## config.mk

```make
export PLATFORM = ihp-sg13g2
export DESIGN_NAME = apb4_to_sram
export DESIGN_NICKNAME = d
export VERILOG_FILES = /design/src/rtl/apb_sram_pkg.sv /design/src/rtl/apb_sram_addr_decode.sv /design/src/rtl/apb4_to_sram.sv
export SDC_FILE = /design/constraint.sdc
export NUM_CORES = 1
export LEC_CHECK = 0
export BUFFER_PORTS_ARGS = -buffer_cell sg13g2_buf_1
export CAP_MARGIN = 5
export CORE_UTILIZATION = 40
export DETAILED_ROUTE_END_ITERATION = 12
export PLACE_DENSITY_LB_ADDON = 0.3
export REMOVE_ABC_BUFFERS = 1
export SLEW_MARGIN = 10
export SYNTH_ARGS = -nofsm -noshare
export SYNTH_HDL_FRONTEND = slang
export SYNTH_SLANG_ARGS = --single-unit
```

## constraint.sdc

```tcl
create_clock -name CLK -period 2 [get_ports CLK]
set_clock_uncertainty 0.2 [all_clocks]
set_input_delay 0.4 -clock CLK [delete_from_list [all_inputs] [get_ports CLK]]
set_output_delay 0.4 -clock CLK [all_outputs]
set_load 0.05 [all_outputs]
```

## src/rtl/apb_sram_pkg.sv

```systemverilog
// apb_sram_pkg: shared types and sizing helpers for the APB-to-SRAM bridges.
package apb_sram_pkg;
    typedef enum logic [1:0] {IDLE, WRITE, READ, RESP} state_e;

    localparam int RD_LAT_MAX = 4;

    function automatic int strb_count(input int dw);
        return dw / 8;
    endfunction

    function automatic int boff_width(input int dw);
        return $clog2(dw / 8);
    endfunction
endpackage

```

## src/rtl/apb_sram_addr_decode.sv

```systemverilog
// apb_sram_addr_decode: maps an APB byte address onto an SRAM word address
// and flags out-of-window or misaligned accesses.
module apb_sram_addr_decode
    import apb_sram_pkg::*;
#(
    parameter int                    ADDR_WIDTH = 32,
    parameter int                    DATA_WIDTH = 32,
    parameter int                    MEM_DEPTH  = 1024,
    parameter logic [ADDR_WIDTH-1:0] BASE_ADDR  = '0
) (
    input  logic [ADDR_WIDTH-1:0]        paddr,
    output logic [$clog2(MEM_DEPTH)-1:0] word_addr,
    output logic                         err_range,
    output logic                         err_align
);
    localparam int NS   = strb_count(DATA_WIDTH);
    localparam int BOFF = boff_width(DATA_WIDTH);
    localparam int AW   = $clog2(MEM_DEPTH);

    logic [ADDR_WIDTH-1:0] offset;
    logic [ADDR_WIDTH-1:0] word;

    assign offset    = paddr - BASE_ADDR;
    assign word      = offset >> BOFF;
    assign word_addr = word[AW-1:0];
    assign err_range = (paddr < BASE_ADDR) || (word >= ADDR_WIDTH'(MEM_DEPTH));
    // Masking instead of slicing keeps this valid for byte-wide memories.
    assign err_align = (offset & ADDR_WIDTH'(NS - 1)) != '0;
endmodule

```

## src/rtl/apb4_to_sram.sv

```systemverilog
// apb4_to_sram: APB4 completer in front of a single-port synchronous SRAM,
// with byte strobes, a relocatable window and configurable read latency.
module apb4_to_sram
    import apb_sram_pkg::*;
#(
    parameter int                    ADDR_WIDTH = 32,
    parameter int                    DATA_WIDTH = 32,
    parameter int                    MEM_DEPTH  = 1024,
    parameter logic [ADDR_WIDTH-1:0] BASE_ADDR  = '0,
    parameter int                    RD_LATENCY = 1
) (
    input  logic                         CLK,
    input  logic                         RST_N,
    input  logic                         PSEL,
    input  logic                         PENABLE,
    input  logic                         PWRITE,
    input  logic [ADDR_WIDTH-1:0]        PADDR,
    input  logic [DATA_WIDTH-1:0]        PWDATA,
    input  logic [DATA_WIDTH/8-1:0]      PSTRB,
    output logic [DATA_WIDTH-1:0]        PRDATA,
    output logic                         PREADY,
    output logic                         PSLVERR,
    output logic [$clog2(MEM_DEPTH)-1:0] SRAM_ADDR,
    output logic                         SRAM_CE,
    output logic [DATA_WIDTH/8-1:0]      SRAM_WE,
    output logic [DATA_WIDTH-1:0]        SRAM_WDATA,
    input  logic [DATA_WIDTH-1:0]        SRAM_RDATA
);
    localparam int NS = strb_count(DATA_WIDTH);
    localparam int AW = $clog2(MEM_DEPTH);
    localparam int CW = $clog2(RD_LAT_MAX + 1);

    state_e          state_q, state_d;
    logic [CW-1:0]   cnt_q, cnt_d;
    logic [DATA_WIDTH-1:0] prdata_q, prdata_d, wdata_q, wdata_d;
    logic            pready_q, pready_d, pslverr_q, pslverr_d, ce_q, ce_d;
    logic [AW-1:0]   addr_q, addr_d, word_addr;
    logic [NS-1:0]   we_q, we_d;
    logic            err_range, err_align;

    apb_sram_addr_decode #(
        .ADDR_WIDTH(ADDR_WIDTH),
        .DATA_WIDTH(DATA_WIDTH),
        .MEM_DEPTH (MEM_DEPTH),
        .BASE_ADDR (BASE_ADDR)
    ) u_decode (
        .paddr    (PADDR),
        .word_addr(word_addr),
        .err_range(err_range),
        .err_align(err_align)
    );

    always_comb begin
        state_d   = state_q;
        cnt_d     = cnt_q;
        prdata_d  = prdata_q;
        pready_d  = 1'b0;
        pslverr_d = 1'b0;
        addr_d    = addr_q;
        ce_d      = 1'b0;
        we_d      = '0;
        wdata_d   = wdata_q;
        case (state_q)
            IDLE: if (PSEL && !PENABLE) begin
                if (err_range || err_align) begin
                    state_d   = RESP;
                    pready_d  = 1'b1;
                    pslverr_d = 1'b1;
                    prdata_d  = '0;
                end else begin
                    state_d = PWRITE ? WRITE : READ;
                    cnt_d   = '0;
                    ce_d    = !PWRITE || (|PSTRB);
                    we_d    = PWRITE ? PSTRB : '0;
                    addr_d  = ce_d ? word_addr : addr_q;
                    wdata_d = ce_d ? PWDATA : wdata_q;
                end
            end
            WRITE: begin
                state_d  = PSEL ? RESP : IDLE;
                pready_d = PSEL;
            end
            READ: if (!PSEL) begin
                state_d = IDLE;
            end else if (cnt_q == CW'(RD_LATENCY)) begin
                state_d  = RESP;
                pready_d = 1'b1;
                prdata_d = SRAM_RDATA;
            end else begin
                cnt_d = cnt_q + 1'b1;
            end
            default: state_d = IDLE;
        endcase
    end

    always_ff @(posedge CLK or negedge RST_N) begin
        if (!RST_N) begin
            state_q   <= IDLE;
            cnt_q     <= '0;
            prdata_q  <= '0;
            pready_q  <= 1'b0;
            pslverr_q <= 1'b0;
            addr_q    <= '0;
            ce_q      <= 1'b0;
            we_q      <= '0;
            wdata_q   <= '0;
        end else begin
            state_q   <= state_d;
            cnt_q     <= cnt_d;
            prdata_q  <= prdata_d;
            pready_q  <= pready_d;
            pslverr_q <= pslverr_d;
            addr_q    <= addr_d;
            ce_q      <= ce_d;
            we_q      <= we_d;
            wdata_q   <= wdata_d;
        end
    end

    assign PRDATA     = prdata_q;
    assign PREADY     = pready_q;
    assign PSLVERR    = pslverr_q;
    assign SRAM_ADDR  = addr_q;
    assign SRAM_CE    = ce_q;
    assign SRAM_WE    = we_q;
    assign SRAM_WDATA = wdata_q;
endmodule

```

After elaboration in Yosys (flattened, before gate mapping)
Cells that the tools add are included.
{"block": "word_totals", "ff_bits": 86, "out_inout_bits": 81, "elab_cells": 65}
{"block": "op_classes", "add_sub_neg": 1, "n_lt_le_gt_ge": 1, "n_eq_ne": 10, "n_mux": 30, "bitwise": 1, "n_reduce_logical": 13}
{"cell": "$mux 32", "count": 4}
{"cell": "$pmux 32 s2", "count": 1}
{"cell": "$reduce_bool 32->1", "count": 1}
{"cell": "$ge 30x11->1 const B", "count": 1}
{"cell": "$mux 4", "count": 4}
{"cell": "$mux 2", "count": 6}
{"cell": "$mux 3", "count": 4}
{"cell": "$ne 2x2->1 const B", "count": 6}
{"cell": "$reduce_and 5->1", "count": 2}
{"cell": "$mux 1", "count": 8}
{"cell": "$pmux 2 s3", "count": 1}
{"cell": "$pmux 3 s2", "count": 1}
{"cell": "$reduce_and 4->1", "count": 1}
{"cell": "$reduce_or 4->1", "count": 1}
{"cell": "$add 3x1->3 const B", "count": 1}
{"cell": "$eq 3x1->1 const B", "count": 1}
{"cell": "$ne 3x3->1 const B", "count": 1}
{"cell": "$pmux 1 s3", "count": 1}
{"cell": "$eq 2x1->1 const B", "count": 1}
{"cell": "$eq 2x2->1 const B", "count": 1}
{"cell": "$logic_not 1->1", "count": 2}
{"cell": "$logic_not 2->1", "count": 1}
{"cell": "$logic_or 1x1->1", "count": 2}
{"cell": "$reduce_and 2->1", "count": 1}
{"cell": "other kinds (3)", "count": 3}

Depth between registers and ports, before layout
Gate-level depths: netlist of the first run.
{"block": "depth", "depth_word": 5, "mapped_depth": 7, "ltp_nobuf": 5}

By module
From an unflattened synthesis of the first run, not the netlist that was laid out.
{"block": "hier_totals", "hier_cells": 386, "area_unflattened_um2": 7515.2}
{"mod": "apb4_to_sram", "instances": 1, "cells_per_inst": 368, "area_each_um2": 7337.4, "seq_area_each_um2": 4213.0}
{"mod": "apb_sram_addr_decode", "instances": 1, "cells_per_inst": 18, "area_each_um2": 177.8, "seq_area_each_um2": 0.0}

Least setup slack after synthesis of the first run
No wires, ideal clock.
{"block": "synth_path", "path_type": "in2reg", "from": "input port PADDR[18]", "to": "register addr_q[3], in the netlist SRAM_ADDR[3]", "setup_ns": 0.123, "arrival_ns": 1.340, "t_required_ns": 1.677, "path_slack_ns": 0.336, "cell_stages": 6, "n_path_buf": 2, "path_cell_list": "nor4_2 nand4_1 nor4_2 buf_8 buf_16 mux2_1"}
{"block": "synth_via", "elab_chain_cells": 4}
{"element": "from (decl)", "line": "apb4_to_sram.sv:17", "source": "input logic [ADDR_WIDTH-1:0] PADDR,"}
{"element": "$ge 30x11->1", "line": "apb_sram_addr_decode.sv:26", "source": "assign err_range = (paddr < BASE_ADDR) || (word >= ADDR_WIDTH'(MEM_DEPTH));"}
{"element": "$logic_or 1x1->1", "line": "apb4_to_sram.sv:65", "source": "if (err_range || err_align) begin"}
{"element": "$not 1->1 (no line)"}
{"element": "$reduce_and 4->1 (no line)"}
{"element": "to (signal assigned)", "line": "apb4_to_sram.sv:113", "source": "addr_q <= addr_d;"}
{"element": "to (decl)", "line": "apb4_to_sram.sv:37", "source": "logic [AW-1:0] addr_q, addr_d, word_addr;"}
No other way between the ends.
A chain may end at the register's enable or synchronous reset.

Worst setup path after layout of the first run
{"block": "layout_path", "from": "register state_q[0]", "to": "register addr_q[0], in the netlist SRAM_ADDR[0]"}
{"block": "layout_via", "elab_chain_cells": 2}
{"element": "from (decl)", "line": "apb4_to_sram.sv:33", "source": "state_e state_q, state_d;"}
{"element": "from (signal assigned)", "line": "apb4_to_sram.sv:108", "source": "state_q <= state_d;"}
{"element": "$logic_not 2->1", "line": "apb4_to_sram.sv:63", "source": "case (state_q)"}
{"element": "$reduce_and 4->1 (no line)"}
No other way between the ends.

==> results of run 1 <==
path summary, 6_finish.rpt:
kind | cells past startpoint | end | slack [ps] | startpoint
min in group asynchronous | 1 | PRDATA[19] | 200 | RST_N
setup reg to reg | 6 | SRAM_ADDR[0] | 420 | state_q[0]
hold reg to reg | 1 | SRAM_WDATA[26] | 120 | SRAM_WDATA[26]
max in group asynchronous | 3 | SRAM_ADDR[0] | 890 | RST_N
setup / recovery | 6 | SRAM_ADDR[0] | 420 | state_q[0]
hold / removal | 2 | SRAM_WE[3] | 20 | PSTRB[3]
registers in the layout, indices dropped and copies added, names as in the netlist:
| name | flops |
|---|---|
| cnt_q | 3 |
| state_q | 2 |
| SRAM_ADDR | 10 |
| PSLVERR | 1 |
| PRDATA | 32 |
| PREADY | 1 |
| SRAM_WE | 4 |
| SRAM_CE | 1 |
| SRAM_WDATA | 32 |
through the flow:
step	cells	worst slack, ps	setup TNS (ps)	util, %
after floorplan	250	-946	-55980	-
after global placement	470	164	0	50.0
after detailed placement	470	144	0	50.0
after CTS	497	409	0	52.8
after global routing	497	274	0	52.8
final	497	415	0	52.8
report_power, final:
group | internal, mW | total [mW] | switching (mW)
clock | 0.618 | 1.06 | 0.446
sequential | 2.49 | 2.55 | 0.0534
combinational | 0.175 | 0.481 | 0.306
total | 3.29 | 4.09 | 0.805
synthesized netlist by cell type, drive strengths merged:
| cell | count | area (um^2) |
|---|---|---|
| nand4 | 4 | 43.5 |
| nand3 | 3 | 27.2 |
| a21oi | 2 | 18.1 |
| nand2b | 3 | 27.2 |
| inv | 5 | 27.2 |
| mux2 | 75 | 1370 |
| nand3b | 1 | 12.7 |
| and2 | 39 | 354 |
| buf | 12 | 312 |
| a21o | 1 | 12.7 |
| o21ai | 7 | 63.5 |
| a221oi | 1 | 14.5 |
| nor4 | 8 | 131 |
| nor2 | 9 | 65.3 |
| nand2 | 5 | 36.3 |
| dfrbpq | 86 | 4210 |
| nor3 | 1 | 9.07 |
cell families (layout without fill, tap and decap cells):
logic type	count (synthesis)	count (layout)	synth area share, %
DFF	86	86	62.6
muxes	75	75	20.3
and+or+nand+nor	73	73	10.5
buffers and inverters	17	252	5.04
AOI/OAI and AO/OA	11	11	1.62
critical path: stages, from the launching register on:
cell      delay, ps
dfrbpq_1        230
nor2_1          130
nand3b_1        230
nor4_2          210
buf_8           130
buf_2           140
mux2_2          200
area by class of cell:
class	count	share of cell area, %
Timing Repair Buffer	220	19.3
Inverter	5	0.320
Clock inverter	10	0.640
Clock buffer	17	4.61
Multi-Input combinational cell	159	25.6
Sequential cell	86	49.5
per-layer routing:
layer	wire (um)	part of all wire, %	global-route usage [%]
Metal3	6190	43	11.1
Metal2	8010	56	18.0
Metal5	0	0	0
Metal4	49	0.34	0
==> summary.txt, run 1 <==
CTS
  • CTS tree: done
  • Worst-Skew Late Latency: 330 ps
  • Maximum root-to-sink buffer count: 2
  • Number of setup buffers added after CTS: 0
  • Cts-stage hold buffer count: 0
  • Post-cts gate resize count: 0
  • Buffer cell driving the clock tree root: buf_4
  • Clk pin slew, worst setup/hold paths: 40 ps
  • Number of clock buffers inserted by TritonCTS: 17
  • Number of levels in the clock H-tree: 4
  • TritonCTS sink count: 86

Cells and area
  • Leading cell type in the layout, fill and taps excluded: buf_1
  • Number of fillers in the final layout: 894
  • Area growth from synthesis to layout: 26.3%
  • Antenna cells: 0
  • Seq. cell area: between 0.004 and 0.005 mm^2
  • Footprint of the multi-input gates: ~0.0022 mm^2
  • Top library cells by usage in the layout, fill and taps aside: 211 x buf_1, 86 x dfrbpq_1, 72 x mux2_1
  • Ratio of cells with drive above 1 in the final layout: 6.64%
  • Final instance area: 0.00851 mm^2
  • Nets: 594

GRT
  • Via count of the first global-routing pass: 2958
  • Grt total ovfl: 0
  • Antenna violations before repair: 0
  • Tot GR Track Use: ~7.1%
  • Maximum number of pins on one net before global-route repair: 17
  • Wire length of the first global-routing pass: 20.9 mm

Route
  • DRC violations left: 0
  • Detail Route Antenna Nets: 0
  • Post-detailed-route via-to-cell ratio: approximately 5.4
  • Drt initial violations: 159
  • Routed Wire Length: 14.2 mm
  • Detailed-routing iteration count for the pre-antenna-repair pass: 4
  • Detail-routed net length per standard cell: 28.7 um
  • Number of vias in the routed layout: 2665

STA
  • Highest achievable clock rate: ~630 MHz
  • Max-slew violation count: 0
  • RSZ-0062 raised after global routing: no
  • Measured slew at the worst slew-check pin: 282 ps
  • Post-route fraction of the period consumed by the critical path: 79.2%
  • Number of max-fanout violations in the final report: 1
  • Relative slew slack: about nine tenths
  • Final number of setup-violating endpoints: 0
  • Final Hold Violating Endpoints: 0
  • Min Hold Slack: 24.4 ps
  • Clock period minus final worst setup slack: 1580 ps

Hold path
  • HP Class: input port to flip-flop

Placed design
  • Hpwl dp: 11.7 mm
  • Gp weighted congestion: 0.610
  • Number of buffers inserted by port buffering: 185
  • Placed cell areas: 0.00806 mm^2

Logic synthesis
  • Ys Warns: 1
  • Proportion of synthesized chip area in sequential cells: 62.6%
  • Syn Area/Cell: 25.7 um^2
  • Combined area of all synthesized cells: 0.00673 mm^2
  • Synthesized instance count: 262
  • Number of distinct library cells after synthesis: 22
  • Post-synthesis sequential element count: 86

Floorplan
  • Placeable core area: about 0.016 mm^2
  • Initial Util: 41.8%
  • Boundary pin count: 186
  • Die ar.: 0.0271 mm^2
  • Die width: 165 um
  • Standard-cell rows: 33
  • Count of inserted tapcells: 0
  • Vert. Die Dim: 165 um

Status
  • Outcome: finished, violations left
  • Violated checks: fanout limit

Critical path
  • Kind of end point of the critical path: flip-flop
  • Critical Path Start Type: flip-flop
  • Worst-path fanout max: 8
  • Critical Setup Path Class: flip-flop to flip-flop
  • Required time of the critical path: 2020 ps
  • Data arrival at the endpoint of the critical path: ~1600 ps

Power and ir drop
  • Static leakage: 521 nW
  • PD cells: 481 mW/mm^2
  • Worst IR drop on VDD: around 4.3 mV
  • Design Power: 4.09 mW

Run
  • Number of max-capacitance violations reported: 0
(Power assumes the default switching activity.)
==> inputs of run 2 (changes only) <==
- clock period: 2 -> 1.35 ns (I/O delays scaled with it)
==> run 2 against run 1 <==
The run ends with fanout limit, setup timing unresolved. Final area is 22% higher. Power is 54% higher. Utilization is 12 points higher. Fmax is 12% higher. Global-route usage is 1.0 points higher. Clock power is 49% higher. Sequential share of layout area is 8.9 points lower. Largest cell class unchanged.
==> summary.txt, run 2 (synthesis gave the netlist of run 1 again) <==
Status
  • Outcome: finished, violations left
  • Violated checks: fanout limit, setup timing

STA
  • Clock period minus final worst setup slack: 1420 ps (-169 ps)
  • Relative slew slack: 90.2% (+1.5 points)
  • Measured slew at the worst slew-check pin: 245 ps (-36.4 ps)
  • Final number of setup-violating endpoints: 72 (+72)
  • Min setup slack post-route: -66.0 ps (-481 ps)
  • Number of max-fanout violations in the final report: 1 (unchanged)
  • Max-slew violation count: 0 (unchanged)
  • Highest achievable clock rate: 706 MHz (+12%)
  • Final Hold Violating Endpoints: 0 (unchanged)
  • Post-route fraction of the period consumed by the critical path: 105% (+26 points)
  • RSZ-0062 raised after global routing: yes

Floorplan
  • Count of inserted tapcells: 0 (unchanged)
  • Vert. Die Dim: 165 um (unchanged)
  • Die ar.: 0.0271 mm^2 (unchanged)
  • Standard-cell rows: 33 (unchanged)
  • Die width: 165 um (unchanged)
  • Initial Util: 41.8% (unchanged)
  • Boundary pin count: 186 (unchanged)
  • Placeable core area: 0.0161 mm^2 (unchanged)

GRT
  • Grt total ovfl: 0 (unchanged)
  • Tot GR Track Use: 8.15% (+1.0 points)
  • Via count of the first global-routing pass: 3432 (+16%)
  • Wire length of the first global-routing pass: 24.6 mm (+17%)
  • Antenna violations before repair: 0 (unchanged)
  • Maximum number of pins on one net before global-route repair: 17 (unchanged)

Critical path
  • Worst path most repeated cell: buf_16
  • Kind of end point of the critical path: flip-flop
  • Worst reg2reg startpoint: state_q[0]
  • Critical path's slowest cell: nor4_2
  • Data arrival at the endpoint of the critical path: 1420 ps (-180 ps)
  • Critical Path Start Type: flip-flop
  • Required time of the critical path: 1360 ps (-660 ps)
  • Critical Setup Path Class: flip-flop to flip-flop
  • Start point of the critical path: state_q[0]
  • Worst-path fanout max: 6 (-2)
  • Worst path max stage delay: 240 ps (about the same)
  • Cells traversed along the worst timing path: nor2_2 -> nand3b_1 -> nor4_2 -> buf_8 -> buf_16 -> buf_16 -> mux2_1

Route
  • Top layer in use: Metal4
  • Post-detailed-route via-to-cell ratio: 5.12 (-4.6%)
  • DRC violations left: 0 (unchanged)
  • Metal4 Wirelength: 154 um (+210%)
  • Drt initial violations: 145 (-8.8%)
  • Detailed-routing iteration count for the pre-antenna-repair pass: 4 (unchanged)
  • Metal3 layer wire length in the routed design: 6.35 mm (+2.7%)
  • Routed length on Metal2: 9.60 mm (+20%)
  • Detail-routed net length per standard cell: 26.8 um (-6.3%)
  • Number of vias in the routed layout: 3070 (+15%)
  • Detail Route Antenna Nets: 0 (unchanged)
  • Routed Wire Length: 16.1 mm (+13%)

Cells and area
  • Top library cells by usage in the layout, fill and taps aside: 218 x buf_1, 84 x dfrbpq_1, 75 x dlygate4sd3_1
  • Ratio of cells with drive above 1 in the final layout: 9.67% (+3.0 points)
  • Final instance area: 0.0104 mm^2 (+22%)
  • Leading cell type in the layout, fill and taps excluded: buf_1
  • Area growth from synthesis to layout: 54.0%
  • Antenna cells: 0 (unchanged)
  • Nets: 697 (+17%)

Run
  • Number of max-capacitance violations reported: 0 (unchanged)

Power and ir drop
  • Worst IR drop on VDD: 7.36 mV (+71%)
  • Static leakage: 449 nW (-14%)
  • PD cells: 606 mW/mm^2 (+26%)
  • Design Power: 6.28 mW (+54%)

CTS
  • CTS tree: done
  • Maximum root-to-sink buffer count: 2 (unchanged)
  • Number of levels in the clock H-tree: 4 (unchanged)
  • TritonCTS sink count: 86 (unchanged)
  • Buffer cell driving the clock tree root: buf_4
  • Number of clock buffers inserted by TritonCTS: 17 (unchanged)
  • Worst-Skew Late Latency: 330 ps (about the same)
  • Clk pin slew, worst setup/hold paths: 40 ps (about the same)

Placed design
  • Placed cell areas: 0.00848 mm^2 (+5.2%)
  • Gp weighted congestion: 0.600 (-1.7%)
  • Number of buffers inserted by port buffering: 185 (unchanged)
  • Hpwl dp: 11.8 mm (+1.6%)

Hold path
  • HP Class: input port to flip-flop
  • Beginning of the worst hold path: SRAM_RDATA[20]
==> run 2: area by class of cell <==
| type | count | area (um^2) |
|---|---|---|
| Inverter | 5 | 27.2 |
| Sequential cell | 86 | 4220 |
| Fill cell | 767 | 5740 |
| Clock buffer | 17 | 392 |
| Clock inverter | 10 | 54.4 |
| Multi-Input combinational cell | 159 | 2200 |
| Timing Repair Buffer | 323 | 3480 |
==> run 2: power by group <==
part / internal [mW] / switching [mW]
clock network: 0.914 / 0.661
registers: 3.69 / 0.0780
logic: 0.436 / 0.500
total: 5.04 / 1.24
==> run 2: worst paths after layout <==
| check | end | slack (ps) | depth (start not counted) |
|---|---|---|---|
| worst max-delay path | SRAM_WDATA[16] | -70 | 7 |
| worst min-delay path | PRDATA[20] | 20 | 3 |
| worst max register to register | SRAM_WDATA[16] | -70 | 7 |
| worst min register to register | PRDATA[2] | 120 | 1 |
| max in group asynchronous | PRDATA[31] | 530 | 3 |
| min in group asynchronous | SRAM_WDATA[0] | 180 | 2 |
==> run 2: per-stage QoR <==
step                      util (%)  setup TNS (ps)  setup WS, ps  cells  hold slack, ps
after floorplan                  -          -95780         -1470    250             106
after global placement        52.7          -20810          -314    492             106
after detailed placement      52.7          -21950          -342    492             108
after CTS                     63.7            -843         -43.7    594           -39.3
after global routing          64.4           -9050          -162    600            6.10
final                         64.4           -1870         -66.0    600            21.1
==> run 2: layer usage <==
layer   global-route usage, %  up-vias
Metal3                   11.6       22
Metal2                   22.1     1386
Metal1                      -     1662
Metal4                 0.0842        0
Metal5                      0        -
==> run 2: timing repair <==
item / CTS / global route
hold buffers: 71 / 4
endpoints found under the hold margin: 72 / 4
setup buffers: 4 / 3
setup endpoints to repair: 73 / 82
gates resized for setup: 11 / 7
pin swaps: 4 / 5
cloned: 0 / 0
==> run 2: worst max-delay path, delay by kind of cell (launching register included) <==
kind / cells / cell delay, ps
DFF: 1 / 190
muxes: 1 / 160
buffers and inverters: 3 / 290
and+or+nand+nor: 3 / 460
==> inputs of run 3 (changes only) <==
- CORE_UTILIZATION: 40 -> 30
- MAX_ROUTING_LAYER: not set -> Metal4
- TNS_END_PERCENT: not set -> 10
==> run 3 against run 2 <==
The run still ends with fanout limit, setup timing unresolved. Largest power group unchanged. Via count decreased by 4.2%. Combinational power decreased by 2.7%. Worst setup slack improved by 44 ps.
==> summary.txt, run 3 (synthesis gave the netlist of run 1 again) <==
Cells and area
  • Antenna cells: 0 (unchanged)
  • Leading cell type in the layout, fill and taps excluded: buf_1
  • Ratio of cells with drive above 1 in the final layout: 10.8% (+1.2 points)
  • Final core occ: 47.0% (-17 points)
  • Number of fillers in the final layout: 1239 (+62%)
  • Final instance area: 0.0103 mm^2 (-0.26%)
  • Area growth from synthesis to layout: 53.6%
  • Top library cells by usage in the layout, fill and taps aside: 224 x buf_1, 84 x dfrbpq_1, 72 x mux2_1
  • Nets: 678 (-2.7%)

Floorplan
  • Initial Util: 30.6% (-11 points)
  • Placeable core area: 0.0220 mm^2 (+37%)
  • Standard-cell rows: 39 (+18%)
  • Count of inserted tapcells: 0 (unchanged)
  • Die ar.: 0.0342 mm^2 (+26%)
  • Boundary pin count: 186 (unchanged)
  • Vert. Die Dim: 185 um (+12%)
  • Die width: 185 um (+12%)

Route
  • Drt initial violations: 109 (-25%)
  • Detail-routed net length per standard cell: 26.9 um (+0.23%)
  • Routed length on Metal2: 8.42 mm (-12%)
  • DRC violations left: 0 (unchanged)
  • Post-detailed-route via-to-cell ratio: 5.06 (-1.1%)
  • Number of vias in the routed layout: 2941 (-4.2%)
  • Metal3 layer wire length in the routed design: 7.17 mm (+13%)
  • Routed Wire Length: 15.6 mm (-2.9%)
  • Detail Route Antenna Nets: 0 (unchanged)
  • Detailed-routing iteration count for the pre-antenna-repair pass: 4 (unchanged)
  • Metal4 Wirelength: 30 um (-81%)

Hold path
  • HP Class: input port to flip-flop

Critical path
  • Critical Setup Path Class: input port to flip-flop
  • Critical Path Start Type: input port
  • Required time of the critical path: 1320 ps (-40 ps)
  • Worst-path fanout max: 8 (+2)
  • Kind of end point of the critical path: flip-flop
  • Data arrival at the endpoint of the critical path: 1340 ps (-80 ps)

Status
  • Violated checks: fanout limit, setup timing
  • Outcome: finished, violations left

STA
  • Relative slew slack: 89.7% (-0.46 points)
  • Max-slew violation count: 0 (unchanged)
  • Post-route fraction of the period consumed by the critical path: 102% (-3.3 points)
  • Min setup slack post-route: -21.8 ps (+44.2 ps)
  • RSZ-0062 raised after global routing: yes
  • Final number of setup-violating endpoints: 24 (-67%)
  • Clock period minus final worst setup slack: 1370 ps (-44.2 ps)
  • Highest achievable clock rate: 729 MHz (+3.2%)
  • Final Hold Violating Endpoints: 0 (unchanged)
  • Number of max-fanout violations in the final report: 1 (unchanged)
  • Measured slew at the worst slew-check pin: 257 ps (+11.7 ps)

GRT
  • Wire length of the first global-routing pass: 23.7 mm (-3.4%)
  • Antenna violations before repair: 0 (unchanged)
  • Grt total ovfl: 0 (unchanged)
  • Via count of the first global-routing pass: 3388 (-1.3%)
  • Tot GR Track Use: 8.62% (+0.46 points)
  • Maximum number of pins on one net before global-route repair: 17 (unchanged)

CTS
  • Number of levels in the clock H-tree: 4 (unchanged)
  • Worst-Skew Late Latency: 290 ps (-40 ps)
  • Clk pin slew, worst setup/hold paths: 30 ps (about the same)
  • Maximum root-to-sink buffer count: 2 (unchanged)
  • TritonCTS sink count: 86 (unchanged)
  • Buffer cell driving the clock tree root: buf_8
  • CTS tree: done
  • Number of clock buffers inserted by TritonCTS: 17 (unchanged)

Placed design
  • Number of buffers inserted by port buffering: 185 (unchanged)
  • Gp weighted congestion: 0.677 (+13%)
  • Placed cell areas: 0.00851 mm^2 (+0.34%)
  • Hpwl dp: 12.1 mm (+2.3%)

Power and ir drop
  • Static leakage: 821 nW (+83%)
  • PD cells: 704 mW/mm^2 (+16%)
  • Worst IR drop on VDD: 8.01 mV (+8.8%)

Run
  • Number of max-capacitance violations reported: 0 (unchanged)
[run 3: changes by cell type in the layout (fill, tap and decap cells not counted), sizes merged]
cell / delta
buf: +10
dlygate4sd3: -29
[run 3: layout make-up]
cell class	instances	area, um^2	area share (%)
Clock buffer	17	749	7.25
Clock inverter	10	54.4	0.526
Inverter	5	27.2	0.263
Multi-Input combinational cell	159	2200	21.3
Sequential cell	86	4220	40.8
Timing Repair Buffer	304	3100	29.9
[run 3: report_power, final]
group          switching [mW]  total, mW  internal [mW]
clock network           0.807       2.60           1.79
registers              0.0707       3.77           3.70
logic                   0.490      0.911          0.421
[run 3: what timing repair did]
| item | 4_1_cts | 5_1_grt |
|---|---|---|
| setup buffers | 3 | 7 |
| hold buffers | 45 | 1 |
| setup endpoints to repair | 59 | 64 |
| hold endpoints to repair | 46 | 1 |
| gates resized for setup | 11 | 12 |
| pin swaps | 4 | 7 |
[run 3: stage by stage]
step	hold slack, ps	setup TNS, ps	power [mW]	cells	worst slack [ps]
floorplan	106	-95780	4.27	250	-1470
global placement	106	-22110	4.58	496	-355
CTS	-35.2	-308	7.32	573	-24.6
detailed placement	108	-22040	4.59	498	-371
finish	26.7	-224	7.28	581	-21.8
global route	10.3	-2140	7.52	581	-63.4
[run 3: layer usage]
metal   GRT usage [%]  up-vias  part of all wire [%]
Metal1              -     1619                     -
Metal2           15.2     1314                    54
Metal3           10.2        8                    46
Metal4              0        0                  0.19
Metal5              -        -                     0
[run 3: final timing paths]
path                                start             end  slack, ps  cells after the start
max                             PADDR[14]    SRAM_ADDR[4]        -20                      8
min                        SRAM_RDATA[14]      PRDATA[14]         30                      3
max reg2reg                    state_q[1]    SRAM_ADDR[4]          0                      6
min reg2reg                SRAM_WDATA[27]  SRAM_WDATA[27]        110                      1
max in group asynchronous           RST_N  SRAM_WDATA[28]        340                      4
min in group asynchronous           RST_N       PRDATA[3]         80                      1
[run 3: critical path, cell delays in order]
cell     delay (ps)
buf_8            60
nor4_2          130
nand4_1         140
buf_4           110
nor4_2          190
buf_8           140
buf_4           130
mux2_1          180
